===== src/rtl/ads_pkg.sv =====
// Shared types and default constants for the ADS serial ADC sample reader.
package ads_pkg;

  typedef enum logic [2:0] {
    ST_IDLE    = 3'd0,
    ST_CONV    = 3'd1,
    ST_WAIT_HI = 3'd2,
    ST_WAIT_LO = 3'd3,
    ST_READ    = 3'd4,
    ST_DONE    = 3'd5
  } ads_rd_state_t;

  localparam int unsigned ADS_DATA_W     = 16;
  localparam int unsigned ADS_SCLK_DIV   = 2;
  localparam int unsigned ADS_CONV_PULSE = 4;
  localparam int unsigned ADS_BUSY_TO    = 200;

  function automatic int unsigned ads_max(input int unsigned a, input int unsigned b);
    return (a > b) ? a : b;
  endfunction

  localparam int unsigned ADS_CNT_W = $clog2(ads_max(ADS_CONV_PULSE, ADS_BUSY_TO) + 1);
  localparam int unsigned ADS_BIT_W = $clog2(ADS_DATA_W + 1);
  localparam int unsigned ADS_DIV_W = $clog2(ADS_SCLK_DIV);

endpackage


===== src/rtl/ads_sync2.sv =====
// Two-flop synchronizer for asynchronous ADC status pins; resets to 0.
module ads_sync2 (
  input  logic clk,
  input  logic rst_n,
  input  logic d,
  output logic q
);

  logic meta_q;
  logic sync_q;

  // Double-register the asynchronous input
  always_ff @(posedge clk or negedge rst_n) begin
    if (!rst_n) begin
      meta_q <= 1'b0;
      sync_q <= 1'b0;
    end else begin
      meta_q <= d;
      sync_q <= meta_q;
    end
  end

  assign q = sync_q;

endmodule


===== src/rtl/ads_sample_reader.sv =====
// One ADC conversion per sample_en: CONVST pulse, BUSY handshake, serial read.
module ads_sample_reader
  import ads_pkg::*;
#(
  parameter int unsigned DATA_W     = ADS_DATA_W,
  parameter int unsigned SCLK_DIV   = ADS_SCLK_DIV,
  parameter int unsigned CONV_PULSE = ADS_CONV_PULSE,
  parameter int unsigned BUSY_TO    = ADS_BUSY_TO
) (
  input  logic              sys_clk,
  input  logic              sys_rst_n,
  input  logic              sample_en,
  input  logic              ads_busy,
  input  logic              ads_sdo,
  output logic              ads_convst_n,
  output logic              ads_cs_n,
  output logic              ads_sclk,
  output logic [DATA_W-1:0] sample_data,
  output logic              sample_valid,
  output logic              overrun,
  output logic              conv_err
);

  localparam int unsigned CNT_W = $clog2(ads_max(CONV_PULSE, BUSY_TO) + 1);
  localparam int unsigned BIT_W = $clog2(DATA_W + 1);
  localparam int unsigned DIV_W = $clog2(SCLK_DIV);

  logic busy_s;

  ads_rd_state_t     state_q,    state_d;
  logic [CNT_W-1:0]  cnt_q,      cnt_d;
  logic [BIT_W-1:0]  bit_q,      bit_d;
  logic [DIV_W-1:0]  div_q,      div_d;
  logic [DATA_W-1:0] shift_q,    shift_d;
  logic [DATA_W-1:0] data_q,     data_d;
  logic              convst_n_q, convst_n_d;
  logic              cs_n_q,     cs_n_d;
  logic              sclk_q,     sclk_d;
  logic              valid_q,    valid_d;
  logic              overrun_q,  overrun_d;
  logic              err_q,      err_d;

  ads_sync2 u_busy_sync (
    .clk   (sys_clk),
    .rst_n (sys_rst_n),
    .d     (ads_busy),
    .q     (busy_s)
  );

  // Next-state logic for FSM, counters, serial clock and capture
  always_comb begin
    state_d    = state_q;
    cnt_d      = cnt_q + 1'b1;
    bit_d      = bit_q;
    div_d      = div_q;
    shift_d    = shift_q;
    data_d     = data_q;
    convst_n_d = convst_n_q;
    cs_n_d     = cs_n_q;
    sclk_d     = sclk_q;
    valid_d    = 1'b0;
    err_d      = 1'b0;
    overrun_d  = sample_en && (state_q != ST_IDLE);

    case (state_q)
      ST_IDLE: begin
        cnt_d = '0;
        if (sample_en) begin
          state_d    = ST_CONV;
          convst_n_d = 1'b0;
        end
      end
      ST_CONV: begin
        if (cnt_q == CNT_W'(CONV_PULSE - 1)) begin
          state_d    = ST_WAIT_HI;
          convst_n_d = 1'b1;
          cnt_d      = '0;
        end
      end
      ST_WAIT_HI: begin
        if (busy_s) begin
          state_d = ST_WAIT_LO;
          cnt_d   = '0;
        end else if (cnt_q == CNT_W'(BUSY_TO - 1)) begin
          state_d = ST_IDLE;
          err_d   = 1'b1;
          cnt_d   = '0;
        end
      end
      ST_WAIT_LO: begin
        if (!busy_s) begin
          state_d = ST_READ;
          cs_n_d  = 1'b0;
          sclk_d  = 1'b0;
          div_d   = '0;
          bit_d   = '0;
          cnt_d   = '0;
        end else if (cnt_q == CNT_W'(BUSY_TO - 1)) begin
          state_d = ST_IDLE;
          err_d   = 1'b1;
          cnt_d   = '0;
        end
      end
      ST_READ: begin
        cnt_d = '0;
        if (div_q == DIV_W'(SCLK_DIV - 1)) begin
          div_d  = '0;
          sclk_d = ~sclk_q;
          if (!sclk_q) begin
            shift_d = {shift_q[DATA_W-2:0], ads_sdo};
            bit_d   = bit_q + 1'b1;
          end else if (bit_q == BIT_W'(DATA_W)) begin
            // Leave on the falling edge so the last sclk period is full length
            state_d = ST_DONE;
            cs_n_d  = 1'b1;
            data_d  = shift_q;
            valid_d = 1'b1;
          end
        end else begin
          div_d = div_q + 1'b1;
        end
      end
      ST_DONE: begin
        state_d = ST_IDLE;
        cnt_d   = '0;
      end
      default: begin
        state_d = ST_IDLE;
        cnt_d   = '0;
      end
    endcase
  end

  // State and output registers with asynchronous reset
  always_ff @(posedge sys_clk or negedge sys_rst_n) begin
    if (!sys_rst_n) begin
      state_q    <= ST_IDLE;
      cnt_q      <= '0;
      bit_q      <= '0;
      div_q      <= '0;
      shift_q    <= '0;
      data_q     <= '0;
      convst_n_q <= 1'b1;
      cs_n_q     <= 1'b1;
      sclk_q     <= 1'b0;
      valid_q    <= 1'b0;
      overrun_q  <= 1'b0;
      err_q      <= 1'b0;
    end else begin
      state_q    <= state_d;
      cnt_q      <= cnt_d;
      bit_q      <= bit_d;
      div_q      <= div_d;
      shift_q    <= shift_d;
      data_q     <= data_d;
      convst_n_q <= convst_n_d;
      cs_n_q     <= cs_n_d;
      sclk_q     <= sclk_d;
      valid_q    <= valid_d;
      overrun_q  <= overrun_d;
      err_q      <= err_d;
    end
  end

  assign ads_convst_n = convst_n_q;
  assign ads_cs_n     = cs_n_q;
  assign ads_sclk     = sclk_q;
  assign sample_data  = data_q;
  assign sample_valid = valid_q;
  assign overrun      = overrun_q;
  assign conv_err     = err_q;

endmodule


===== config.mk =====
export PLATFORM = asap7
export DESIGN_NAME = ads_sample_reader
export DESIGN_NICKNAME = d
export VERILOG_FILES = /design/src/rtl/ads_pkg.sv /design/src/rtl/ads_sync2.sv /design/src/rtl/ads_sample_reader.sv
export SDC_FILE = /design/constraint.sdc
export NUM_CORES = 1
export LEC_CHECK = 0
export BUFFER_PORTS_ARGS = -buffer_cell BUFx2_ASAP7_75t_R
export CAP_MARGIN = 10
export CORE_MARGIN = 3
export CORE_UTILIZATION = 40
export CORNER = BC
export DETAILED_ROUTE_END_ITERATION = 7
export GPL_TIMING_DRIVEN = 0
export SYNTH_ARGS = -nofsm -noshare
export SYNTH_HDL_FRONTEND = slang
export SYNTH_HIERARCHICAL = 1
export SYNTH_MINIMUM_KEEP_SIZE = 0
export SYNTH_SLANG_ARGS = --single-unit

===== constraint.sdc =====
# times in ps, capacitances in fF
create_clock -name sys_clk -period 210 [get_ports sys_clk]
set_input_delay 21 -clock sys_clk [delete_from_list [all_inputs] [get_ports sys_clk]]
set_output_delay 21 -clock sys_clk [all_outputs]
set_load 1 [all_outputs]

; ---- Word-level counts from Yosys, hierarchy flattened
; Index checks and enable logic that the tools add are counted.
[totals]
register_bits = 57
latch_bits = 0
ramBits = 0
mem_bits_ro = 0
input_bits = 5
output_inout_bits = 22
elab_cells = 83
memories = 0
[classes]
add_sub_neg = 3
n_mul = 0
n_div = 0
n_lt_le_gt_ge = 0
n_eq_ne = 14
n_shift = 0
mux = 38
bitwise_logic = 1
n_reduce_logical = 13
[ops]
columns = operator, n
row1 = $mux W8, 4
row2 = $mux W3, 8
row3 = $pmux W8 S3, 1
row4 = $mux W1, 15
row5 = $mux W5, 3
row6 = $pmux W3 S5, 1
row7 = $ne A2 B2 Y1 const B, 7
row8 = $pmux W1 S2, 5
row9 = $pmux W5 S2, 1
row10 = $reduce_and A5 Y1, 2
row11 = $reduce_and A3 Y1, 3
row12 = $add A8 B1 Y8 const B, 1
row13 = $eq A8 B2 Y1 const B, 1
row14 = $eq A8 B8 Y1 const B, 1
row15 = $reduce_and A4 Y1, 2
row16 = $eq A3 B2 Y1 const B, 2
row17 = $add A5 B1 Y5 const B, 1
row18 = $eq A5 B5 Y1 const B, 1
row19 = $reduce_bool A2 Y1, 2
row20 = $eq A3 B1 Y1 const B, 1
row21 = $eq A3 B3 Y1 const B, 1
row22 = $logic_not A3 Y1, 1
row23 = $reduce_bool A3 Y1, 1
row24 = $reduce_and A2 Y1, 1
row25 = 3 further kinds, 3

; ---- Longest topological paths before layout
; Gate-level depths: netlist (run 1).
[logic_depth]
ltp_word = 5
depth_mapped = 7
ltp_nobuf = 5

; ---- Modules after synthesis
; The synthesis (run 1) kept the hierarchy.
[modules_own_cells]
columns = mod, n_inst, cells_each, area_per_inst_um2, seq_area_each_um2
row1 = ads_sample_reader, 1, 247, 39.337, 20.849
row2 = ads_sync2, 1, 5, 0.948, 0.758

; ---- Worst setup path after synthesis (run 1)
; No wires, ideal clock.
[synth_path]
path_type = reg2reg
startpoint = reg cnt_q[3]
endpoint = reg cnt_q[7]
setup_time_ps = 14.5
arrival_time_ps = 158.4
required_time_ps = 195.5
path_slack_ps = 37.0
path_stages_with_launch = 5
n_path_buf = 0
period_less_slack_ps = 173.0
path_cell_list = DFFASRHQNx1 > OR5x1 > OR3x1 > XOR2x2 > AND2x4
[synth_via]
elab_chain_len = 4
word_cells_on_any_way = 8
cone_classes = add/sub (1) / eq/ne (2) / mux (5)
[synth_rtl]
columns = item, line_no
row1 = start: declaration, ads_sample_reader.sv:31  ; logic [CNT_W-1:0] cnt_q, cnt_d;
row2 = start signal: assignment, ads_sample_reader.sv:151  ; cnt_q <= cnt_d;
row3 = $add A8 B1 Y8 / $eq A8 B8 Y1 (equally long branches), "ads_sample_reader.sv:53, ads_sample_reader.sv:84, ads_sample_reader.sv:98"
row4 = $mux W8, "ads_sample_reader.sv:84, ads_sample_reader.sv:98"
row5 = $mux W8 (on tied branches), "ads_sample_reader.sv:91, ads_sample_reader.sv:81"
row6 = $pmux W8 S3 (*), ads_sample_reader.sv:65  ; case (state_q)
row7 = via cnt_d[7], ads_sample_reader.sv:31
; Mark *: on every way through the listed nets, which the timed path passes. The rest lies on a longest branch.
; A chain may end at the register's enable or synchronous reset.

; ---- Worst setup path after layout (run 1)
[layout_path]
startpoint = reg cnt_q[0]
endpoint = reg cnt_q[7]
; Same word-level chain as after synthesis.

==> run metrics, run 1 <==
WHS 3.34 ps; # resized after CTS 0; Final ANT Viol Nets 0; count of cell types in the netlist 35; Seq pwr share 43.6%; Clk pwr share 24.6%; fin crit period roughly 190 ps; VDD IR max 5540 uV; dpl hpwl 491 um; die area 257 um^2; M2 Routed Length a little under 300 um; GRT Overall Usage 3.39%; first-pass GRT wire length 1140 um; largest net degree at the start of global routing 58; Starting Density between 40% and 50%; Hold Vio Cnt, Final 0; Max stage delay on crit path 60 ps; n_diodes 0; Post-Syn Instances 252; gr ovfl total 0; DIE WIDTH 16.0 um; synth warn 33; # hold bufs at CTS 5; worst-case reg-to-reg path depth 4; vias in the first global route between 2k and 2.5k; CP Launch Type register; CP max-delay cell DFFASRHQNx1; layout cell share with drive strength beyond 1 36.5%; Clk Latency, worst-skew pair about 44 ps; CTS Buf Count 9; Avg Cell Area, Syn 0.160 um^2; Seq cells post-synth 57; sw power 425 uW; initial DRC count 34; dominant synthesized flop cell DFFASRHQNx1; P_int between 700 and 800 uW; I/O Pins 27; WS Path Type register to register; Die Span Y between 15 and 20 um; fmax 5270 MHz; CTS tree done; max-cap viol count 0; Detailed Route WL 691 um; RSZ-0062 raised after global routing no; crit path DAT 230 ps; WL/cell ~1.6 um; CP Cell Sequence OR3x2 > OR4x1 > AO22x2 > AND2x4; total vias in the final route 2477; H-Tree Depth 3; sum of negative setup slack 0 ps; Pre-antenna DRT Iters 2; Crit. End Element register; CORE AREA 97.1 um^2; Final setup viols 0; Final Max Tran Viols 0; Synth area leaders DFFASRHQNx1, OA21x2, NAND2x1; top cell type by total area after synthesis DFFASRHQNx1; setup bufs post-CTS 0; switching part of the total 37.3%; M3 WL 340 um; ys async rst share 100%; Residual DRC 0; Seq/Total Area, Yosys a little over half; Worst Path Max Fanout 6; RePlAce Congestion approximately 0.5; final net count around 350; P&R area growth vs syn 20.3%; vias per inst roughly 5.8; Power Dens Cells 23500 mW/mm^2; status complete, no violations; cell area after synthesis roughly 40 um^2; Root Driver BUFx2; clk buf depth 2; FP Rows 36; Hold Crit Depth 3; Req. time, crit path 251 ps; Reg clk slew, reported paths about 22 ps; Final Cycle Share about 90%; CTS sink count 57; Worst Max-Slew Pin Slew between 200 and 250 ps; Setup Skew 3.80 ps; Yosys top cell area share 53.6%; IO buf count 26; M4 WL post-DR 47 um; Comb pwr share 31.8%; total leakage power 0.0239 uW; Hold WC Path Type primary input to register; Slew headroom 36.9%
metal layers:
metal	vias to the layer above	GRT usage (%)	share of wire [%]
M7	-	0	0
M6	0	0	0
M5	0	0.914	1.7
M4	19	1.46	6.8
M3	104	6.26	49
M2	1393	7.90	42
M1	961	-	-
critical path, delay by kind of cell, from the launching register on:
| kind | cells | cell delay (ps) |
|---|---|---|
| AOI/OAI and AO/OA | 1 | 31 |
| and+or+nand+nor | 3 | 92 |
| DFF | 1 | 60 |
flip-flops by register name, summed over array words and instances (netlist names):
name	cells
ads_convst_n	1
ads_cs_n	1
ads_sclk	1
bit_q	5
cnt_q	8
conv_err	1
div_q	1
overrun	1
sample_data	16
sample_valid	1
shift_q	16
state_q	3
u_busy_sync/meta_q	1
u_busy_sync/q	1
cell usage after synthesis (2+ instances only):
library cell,count
TIEHIx1,2
INVx3,3
NAND2x1,24
AOI21x1,16
OA21x2,22
AND4x1,4
BUFx6f,6
OR3x1,3
AND2x4,3
BUFx4f,2
AND3x2,4
AO21x2,2
OR4x1,3
OAI21x1,4
OA211x2,3
INVx1,30
DFFASRHQNx1,57
AO21x1,6
OAI22x1,2
NOR2x1,5
BUFx3,3
OR2x2,6
AND3x1,7
OR5x1,4
AND2x2,19
XOR2x2,3
logic make-up (layout without fill, tap and decap cells):
group	after synthesis	in the layout	share of synthesized area [%]
AO/OA/AOI/OAI	58	58	16.3
XOR/XNOR	4	4	1.59
buffers and inverters	44	90	7.20
flip-flops	57	57	53.6
other	2	57	0.217
AND/OR/NAND/NOR	87	87	21.1
area by class of cell:
cell class	instances	area [um^2]
sequential	57	21.6
tap	72	2.10
clock inverter	2	0.146
buffer	11	1.37
inverter	33	1.53
timing repair buffer	31	2.26
clock buffer	13	1.25
tie	57	2.49
fill	521	48.7
multi-input combinational	149	15.7
worst paths after layout:
path / from / end / slack (ps)
setup / recovery: cnt_q[0] / cnt_q[7] / 20
hold / removal: ads_sdo / shift_q[0] / 3
setup reg to reg: cnt_q[0] / cnt_q[7] / 20
hold reg to reg: u_busy_sync/meta_q / u_busy_sync/q / 35
max in group asynchronous: sys_rst_n / ads_convst_n / 116
min in group asynchronous: sys_rst_n / sample_valid / 6
stage by stage:
stage	setup slack (ps)	cell area, um^2	instances	power, uW	utilization, %
after floorplan	37.0	42.7	307	815	-
after global placement	27.3	46.7	405	865	48.1
after detailed placement	28.7	46.7	405	869	48.1
after CTS	22.3	48.4	425	1150	49.9
after global routing	16.8	48.4	425	1190	49.9
final	20.2	48.4	425	1140	49.9
power by group through the flow:
stage               combinational (uW)  sequential [uW]  clock [uW]
global placement                   359              506           0
detailed placement                 364              506           0
global route                       383              504         302
finish                             362              496         280
CTS                                365              497         285
floorplan                          321              494           0
cells in the final DEF (no fill, tap or decap), drive strengths merged, types with 2 or more instances in the layout:
cell type	instances
AND3	11
NOR2	5
OR3	4
OR4	3
AOI21	16
XOR2	3
DFFASRHQN	57
INV	35
AND2	22
OA211	3
BUF	55
TIEHI	57
OAI21	4
OA21	22
NAND2	25
OAI22	2
OR2	6
OR5	4
AO21	8
AND4	4
Note: power is estimated with default switching activity, not from simulation.
==> inputs of run 2 (changes only) <==
- CAP_MARGIN: 10 -> 20
- CORE_UTILIZATION: 40 -> 55
- PLACE_DENSITY: default -> 0.76
==> run 2 against run 1 <==
Setup slack better by 3.4 ps. Final cell count is 2.4% lower. Sequential cell count stayed put. Cell area is 0.75% lower. Largest power group unchanged.
==> run metrics, run 2 (same netlist as run 1, synthesis figures left out) <==
dpl hpwl between 400 and 500 um; Pre-antenna DRT Iters 2; Worst Path Max Fanout 10; status complete, no violations; crit path DAT 218 ps; DIE WIDTH 14.6 um; CP Launch Type register; IO buf count 26; I/O Pins 27; first-pass GRT wire length 1080 um; WS Path Type register to register; Die Span Y 14.6 um; M4 WL post-DR 53 um; Placement Setup Slack 28.2 ps; H-Tree Depth 3; max-cap viol count 0; clk buf depth 2; post-route design area 48.1 um^2; Clk Latency, worst-skew pair 45 ps; CTS sink count 57; fmax roughly 5400 MHz; VDD IR max roughly 6800 uV; initial DRC count 52; gr ovfl total 0; P&R area growth vs syn 19.4%; crit path launch bit_q[0]; M3 WL 330 um; worst-case reg-to-reg path depth 5; WHS 2.47 ps; n_diodes 0; CORE AREA 69.1 um^2; Hold Vio Cnt, Final 0; fill count 392; fin crit period 186 ps; # resized after CTS 0; vias in the first global route about 2.3k; Req. time, crit path about 240 ps; r2r setup slk 24 ps; largest net degree at the start of global routing 58; Final setup viols 0; Final WS setup 23.6 ps; vias per inst 5.94; Final Max Tran Viols 0; Residual DRC 0; Reg clk slew, reported paths 24 ps; worst r2r src bit_q[0]; RePlAce Congestion ~0.53; CTS Buf Count 9; GRT Overall Usage slightly below 4%; Power Dens Cells 23300 mW/mm^2; reg2reg end sample_data[7]; CTS tree done; Worst Max-Slew Pin Slew approximately 200 ps; Detailed Route WL 653 um; die area 212 um^2; Hold WC Path Type primary input to register; Final Cycle Share between 80% and 90%; final net count 355; Slew headroom 37.2%; commonest non-fill, non-tap cells in the layout DFFASRHQNx1, TIEHIx1, BUFx2, INVx1, NAND2x1; M2 Routed Length 248 um; total vias in the final route 2464; Post-DP Area 46.3 um^2; sum of negative setup slack 0 ps; FP Rows 30; Setup Skew 3.73 ps; Power, Total 1120 uW; total leakage power 0.0238 uW; layout cell share with drive strength beyond 1 36.9%; Final ANT Viol Nets 0; RSZ-0062 raised after global routing no; min-delay src sample_en; crit path to sample_data[7]; WL/cell about 1.6 um; Crit. End Element register; Root Driver BUFx2; Starting Density about three fifths
-- run 2: per-layer routing --
layer / GRT usage (%) / vias up / share of wire (%)
M1: - / 964 / -
M2: 8.37 / 1365 / 38
M3: 7.67 / 113 / 51
M4: 1.54 / 22 / 8.1
M5: 1.55 / 0 / 3.1
M6: 0 / 0 / 0
M7: 0 / - / 0
-- run 2: layout make-up --
cell class / instances / area [um^2] / share of cell area [%]
inverter: 33 / 1.53 / 3.18
clock buffer: 12 / 0.977 / 2.03
multi-input combinational: 149 / 15.7 / 32.6
timing repair buffer: 32 / 2.33 / 4.85
buffer: 11 / 1.37 / 2.85
tap: 60 / 1.75 / 3.64
clock inverter: 4 / 0.335 / 0.697
sequential: 57 / 21.6 / 44.9
tie: 57 / 2.49 / 5.18
-- run 2: worst max-delay path, cell delays in order (launching register included) --
cell	delay (ps)
DFFASRHQNx1	59
AND4x1	28
AND4x1	24
BUFx3	21
BUFx4f	21
OA21x2	17
-- run 2: worst min path at each step --
stage / end / slack [ps] / cells past startpoint
2_1_floorplan: ads_convst_n / -5 / 0
3_3_place_gp: u_busy_sync/meta_q / 22 / 1
3_5_place_dp: u_busy_sync/meta_q / 22 / 1
4_1_cts: shift_q[0] / 0.2 / 3
5_1_grt: overrun / 0.08 / 3
6_report: overrun / 2 / 3
-- run 2: repair_timing --
| item | CTS | global route |
|---|---|---|
| endpoints found under the hold margin | 3 | 1 |
| setup buffers | 0 | 0 |
| hold buffers | 5 | 1 |
-- run 2: where the power goes --
group / internal (uW) / leakage (uW) / total, uW / switching, uW
combinational: 183 / 0.0170 / 365 / 182
sequential: 400 / 0.00595 / 496 / 96.7
clock: 102 / 0.000875 / 260 / 159
-- run 2: metrics by stage --
step,cells,utilization (%)
2_1_floorplan,307,-
3_3_place_gp,393,67.0
3_5_place_dp,393,67.0
4_1_cts,414,69.5
5_1_grt,415,69.6
6_report,415,69.6
==> inputs of run 3 (changes only) <==
- RECOVER_POWER: default -> 50
==> run 3 against run 2 <==
Worst hold slack worse by 0.057 ps. Cell area is 0.15% lower. Final cell count stayed put. Maximum frequency stayed put. Critical path depth stayed put. Clock skew hardly changed. Sequential power hardly changed. Combinational power is 1% lower. Register-to-register slack hardly changed. Core utilization is 0.11 points lower. Sequential cell count stayed put. Largest cell class unchanged.
==> run metrics, run 3 (same netlist as run 1, synthesis figures left out) <==
Placement Setup Slack between 20 and 30 ps; switching part of the total 39.1%; utilization after layout 69.5%; # resized after CTS 0; Slew headroom a little under two fifths; CTS Buf Count 9; dpl hpwl roughly 490 um; vias per inst ~5.9; Hold Vio Cnt, Final 0; WS Path Type register to register; status complete, no violations; Worst Path Max Fanout 10; Final WS setup 23.6 ps; crit path DAT 218 ps; Power, Total 1120 uW; P&R area growth vs syn 19.2%; Clk Latency, worst-skew pair 45 ps; CTS sink count 57; FP Rows 30; Comb pwr share 32.3%; Final Cycle Share 88.8%; Power Dens Cells 23200 mW/mm^2; RePlAce Congestion 0.530; H-Tree Depth 3; Seq pwr share 44.4%; Final setup viols 0; RSZ-0062 raised after global routing no; Final ANT Viol Nets 0; CP Launch Type register; Worst Max-Slew Pin Slew around 200 ps; CTS tree done; Residual DRC 0; final net count 355; fill count 393; Pre-antenna DRT Iters 2; die area 212 um^2; GRT Overall Usage 3.93%; footprint of the multi-input gates 15.7 um^2; sum of negative setup slack 0 ps; sw power 436 uW; first-pass GRT wire length 1080 um; gr ovfl total 0; CORE AREA 69.1 um^2; register area 21.6 um^2; Starting Density 58.3%; Crit. End Element register; Req. time, crit path around 240 ps; fin crit period 186 ps; clk buf depth 2; vias in the first global route roughly 2.3k; I/O Pins 27; VDD IR max 6740 uV; n_diodes 0; max-cap viol count 0; Hold WC Path Type primary input to register; IO buf count 26; Setup Skew 3.73 ps; WL/cell ~1.6 um; initial DRC count 52; setup bufs post-CTS 0; Final Max Tran Viols 0; Root Driver BUFx2; P_int about 700 uW; total vias in the final route 2464; DIE WIDTH 14.6 um; Reg clk slew, reported paths 24 ps; Clk pwr share 23.3%; Detailed Route WL 653 um; largest net degree at the start of global routing 58; commonest non-fill, non-tap cells in the layout DFFASRHQNx1, TIEHIx1, BUFx2, INVx1, NAND2x1; Die Span Y about 15 um; layout cell share with drive strength beyond 1 a little under two fifths; total leakage power 0.0237 uW; fmax between 5000 and 6000 MHz
run 3: stage by stage:
stage          cell area [um^2]  hold slack (ps)  instances
3_5_place_dp               46.3             22.2        393
6_report                   48.0             2.42        415
5_1_grt                    48.0           0.0803        415
4_1_cts                    48.0            0.159        414
3_3_place_gp               46.3             22.2        393
2_1_floorplan              42.7            -4.79        307
run 3: cell type report:
class | count | area share (%)
sequential | 57 | 45.0
multi-input combinational | 149 | 32.7
tie | 57 | 5.19
timing repair buffer | 32 | 4.86
tap | 60 | 3.64
inverter | 33 | 3.19
buffer | 11 | 2.70
clock buffer | 12 | 2.03
clock inverter | 4 | 0.698
run 3: timing repair:
action                                  4_1_cts  5_1_grt
hold buffers                                  5        1
endpoints found under the hold margin         3        1
endpoints found under the setup margin        0        0
run 3: worst paths after layout:
| check | startpoint | endpoint | slack, ps | cells after the start |
|---|---|---|---|---|
| max in group asynchronous | sys_rst_n | ads_convst_n | 117 | 1 |
| worst min-delay path | sample_en | overrun | 2 | 3 |
| worst min register to register | u_busy_sync/meta_q | u_busy_sync/q | 35 | 1 |
| worst max-delay path | bit_q[0] | sample_data[7] | 24 | 5 |
| worst max register to register | bit_q[0] | sample_data[7] | 24 | 5 |
| min in group asynchronous | sys_rst_n | sample_data[3] | 3 | 1 |
run 3: power by group through the flow:
stage	clock (uW)	sequential (uW)	combinational [uW]
after floorplan	0	494	321
after global placement	0	505	357
after detailed placement	0	506	362
after CTS	263	497	366
after global routing	277	503	377
final	260	496	360
run 3: metal layers:
layer | track usage [%] | share of wire (%) | up-vias | wire, um
M7 | 0 | 0 | - | 0
M6 | 0 | 0 | 0 | 0
M5 | 1.55 | 3.1 | 0 | 20
M4 | 1.54 | 8.3 | 22 | 54
M3 | 7.67 | 51 | 115 | 330
M2 | 8.37 | 38 | 1363 | 248
M1 | - | - | 964 | -
run 3: critical path, cell delays in order (launching register included):
cell and delay, ps:
DFFASRHQNx1 59, AND4x1 28, AND4x1 24, BUFx3 21
BUFx4f 21, OA21x2 17
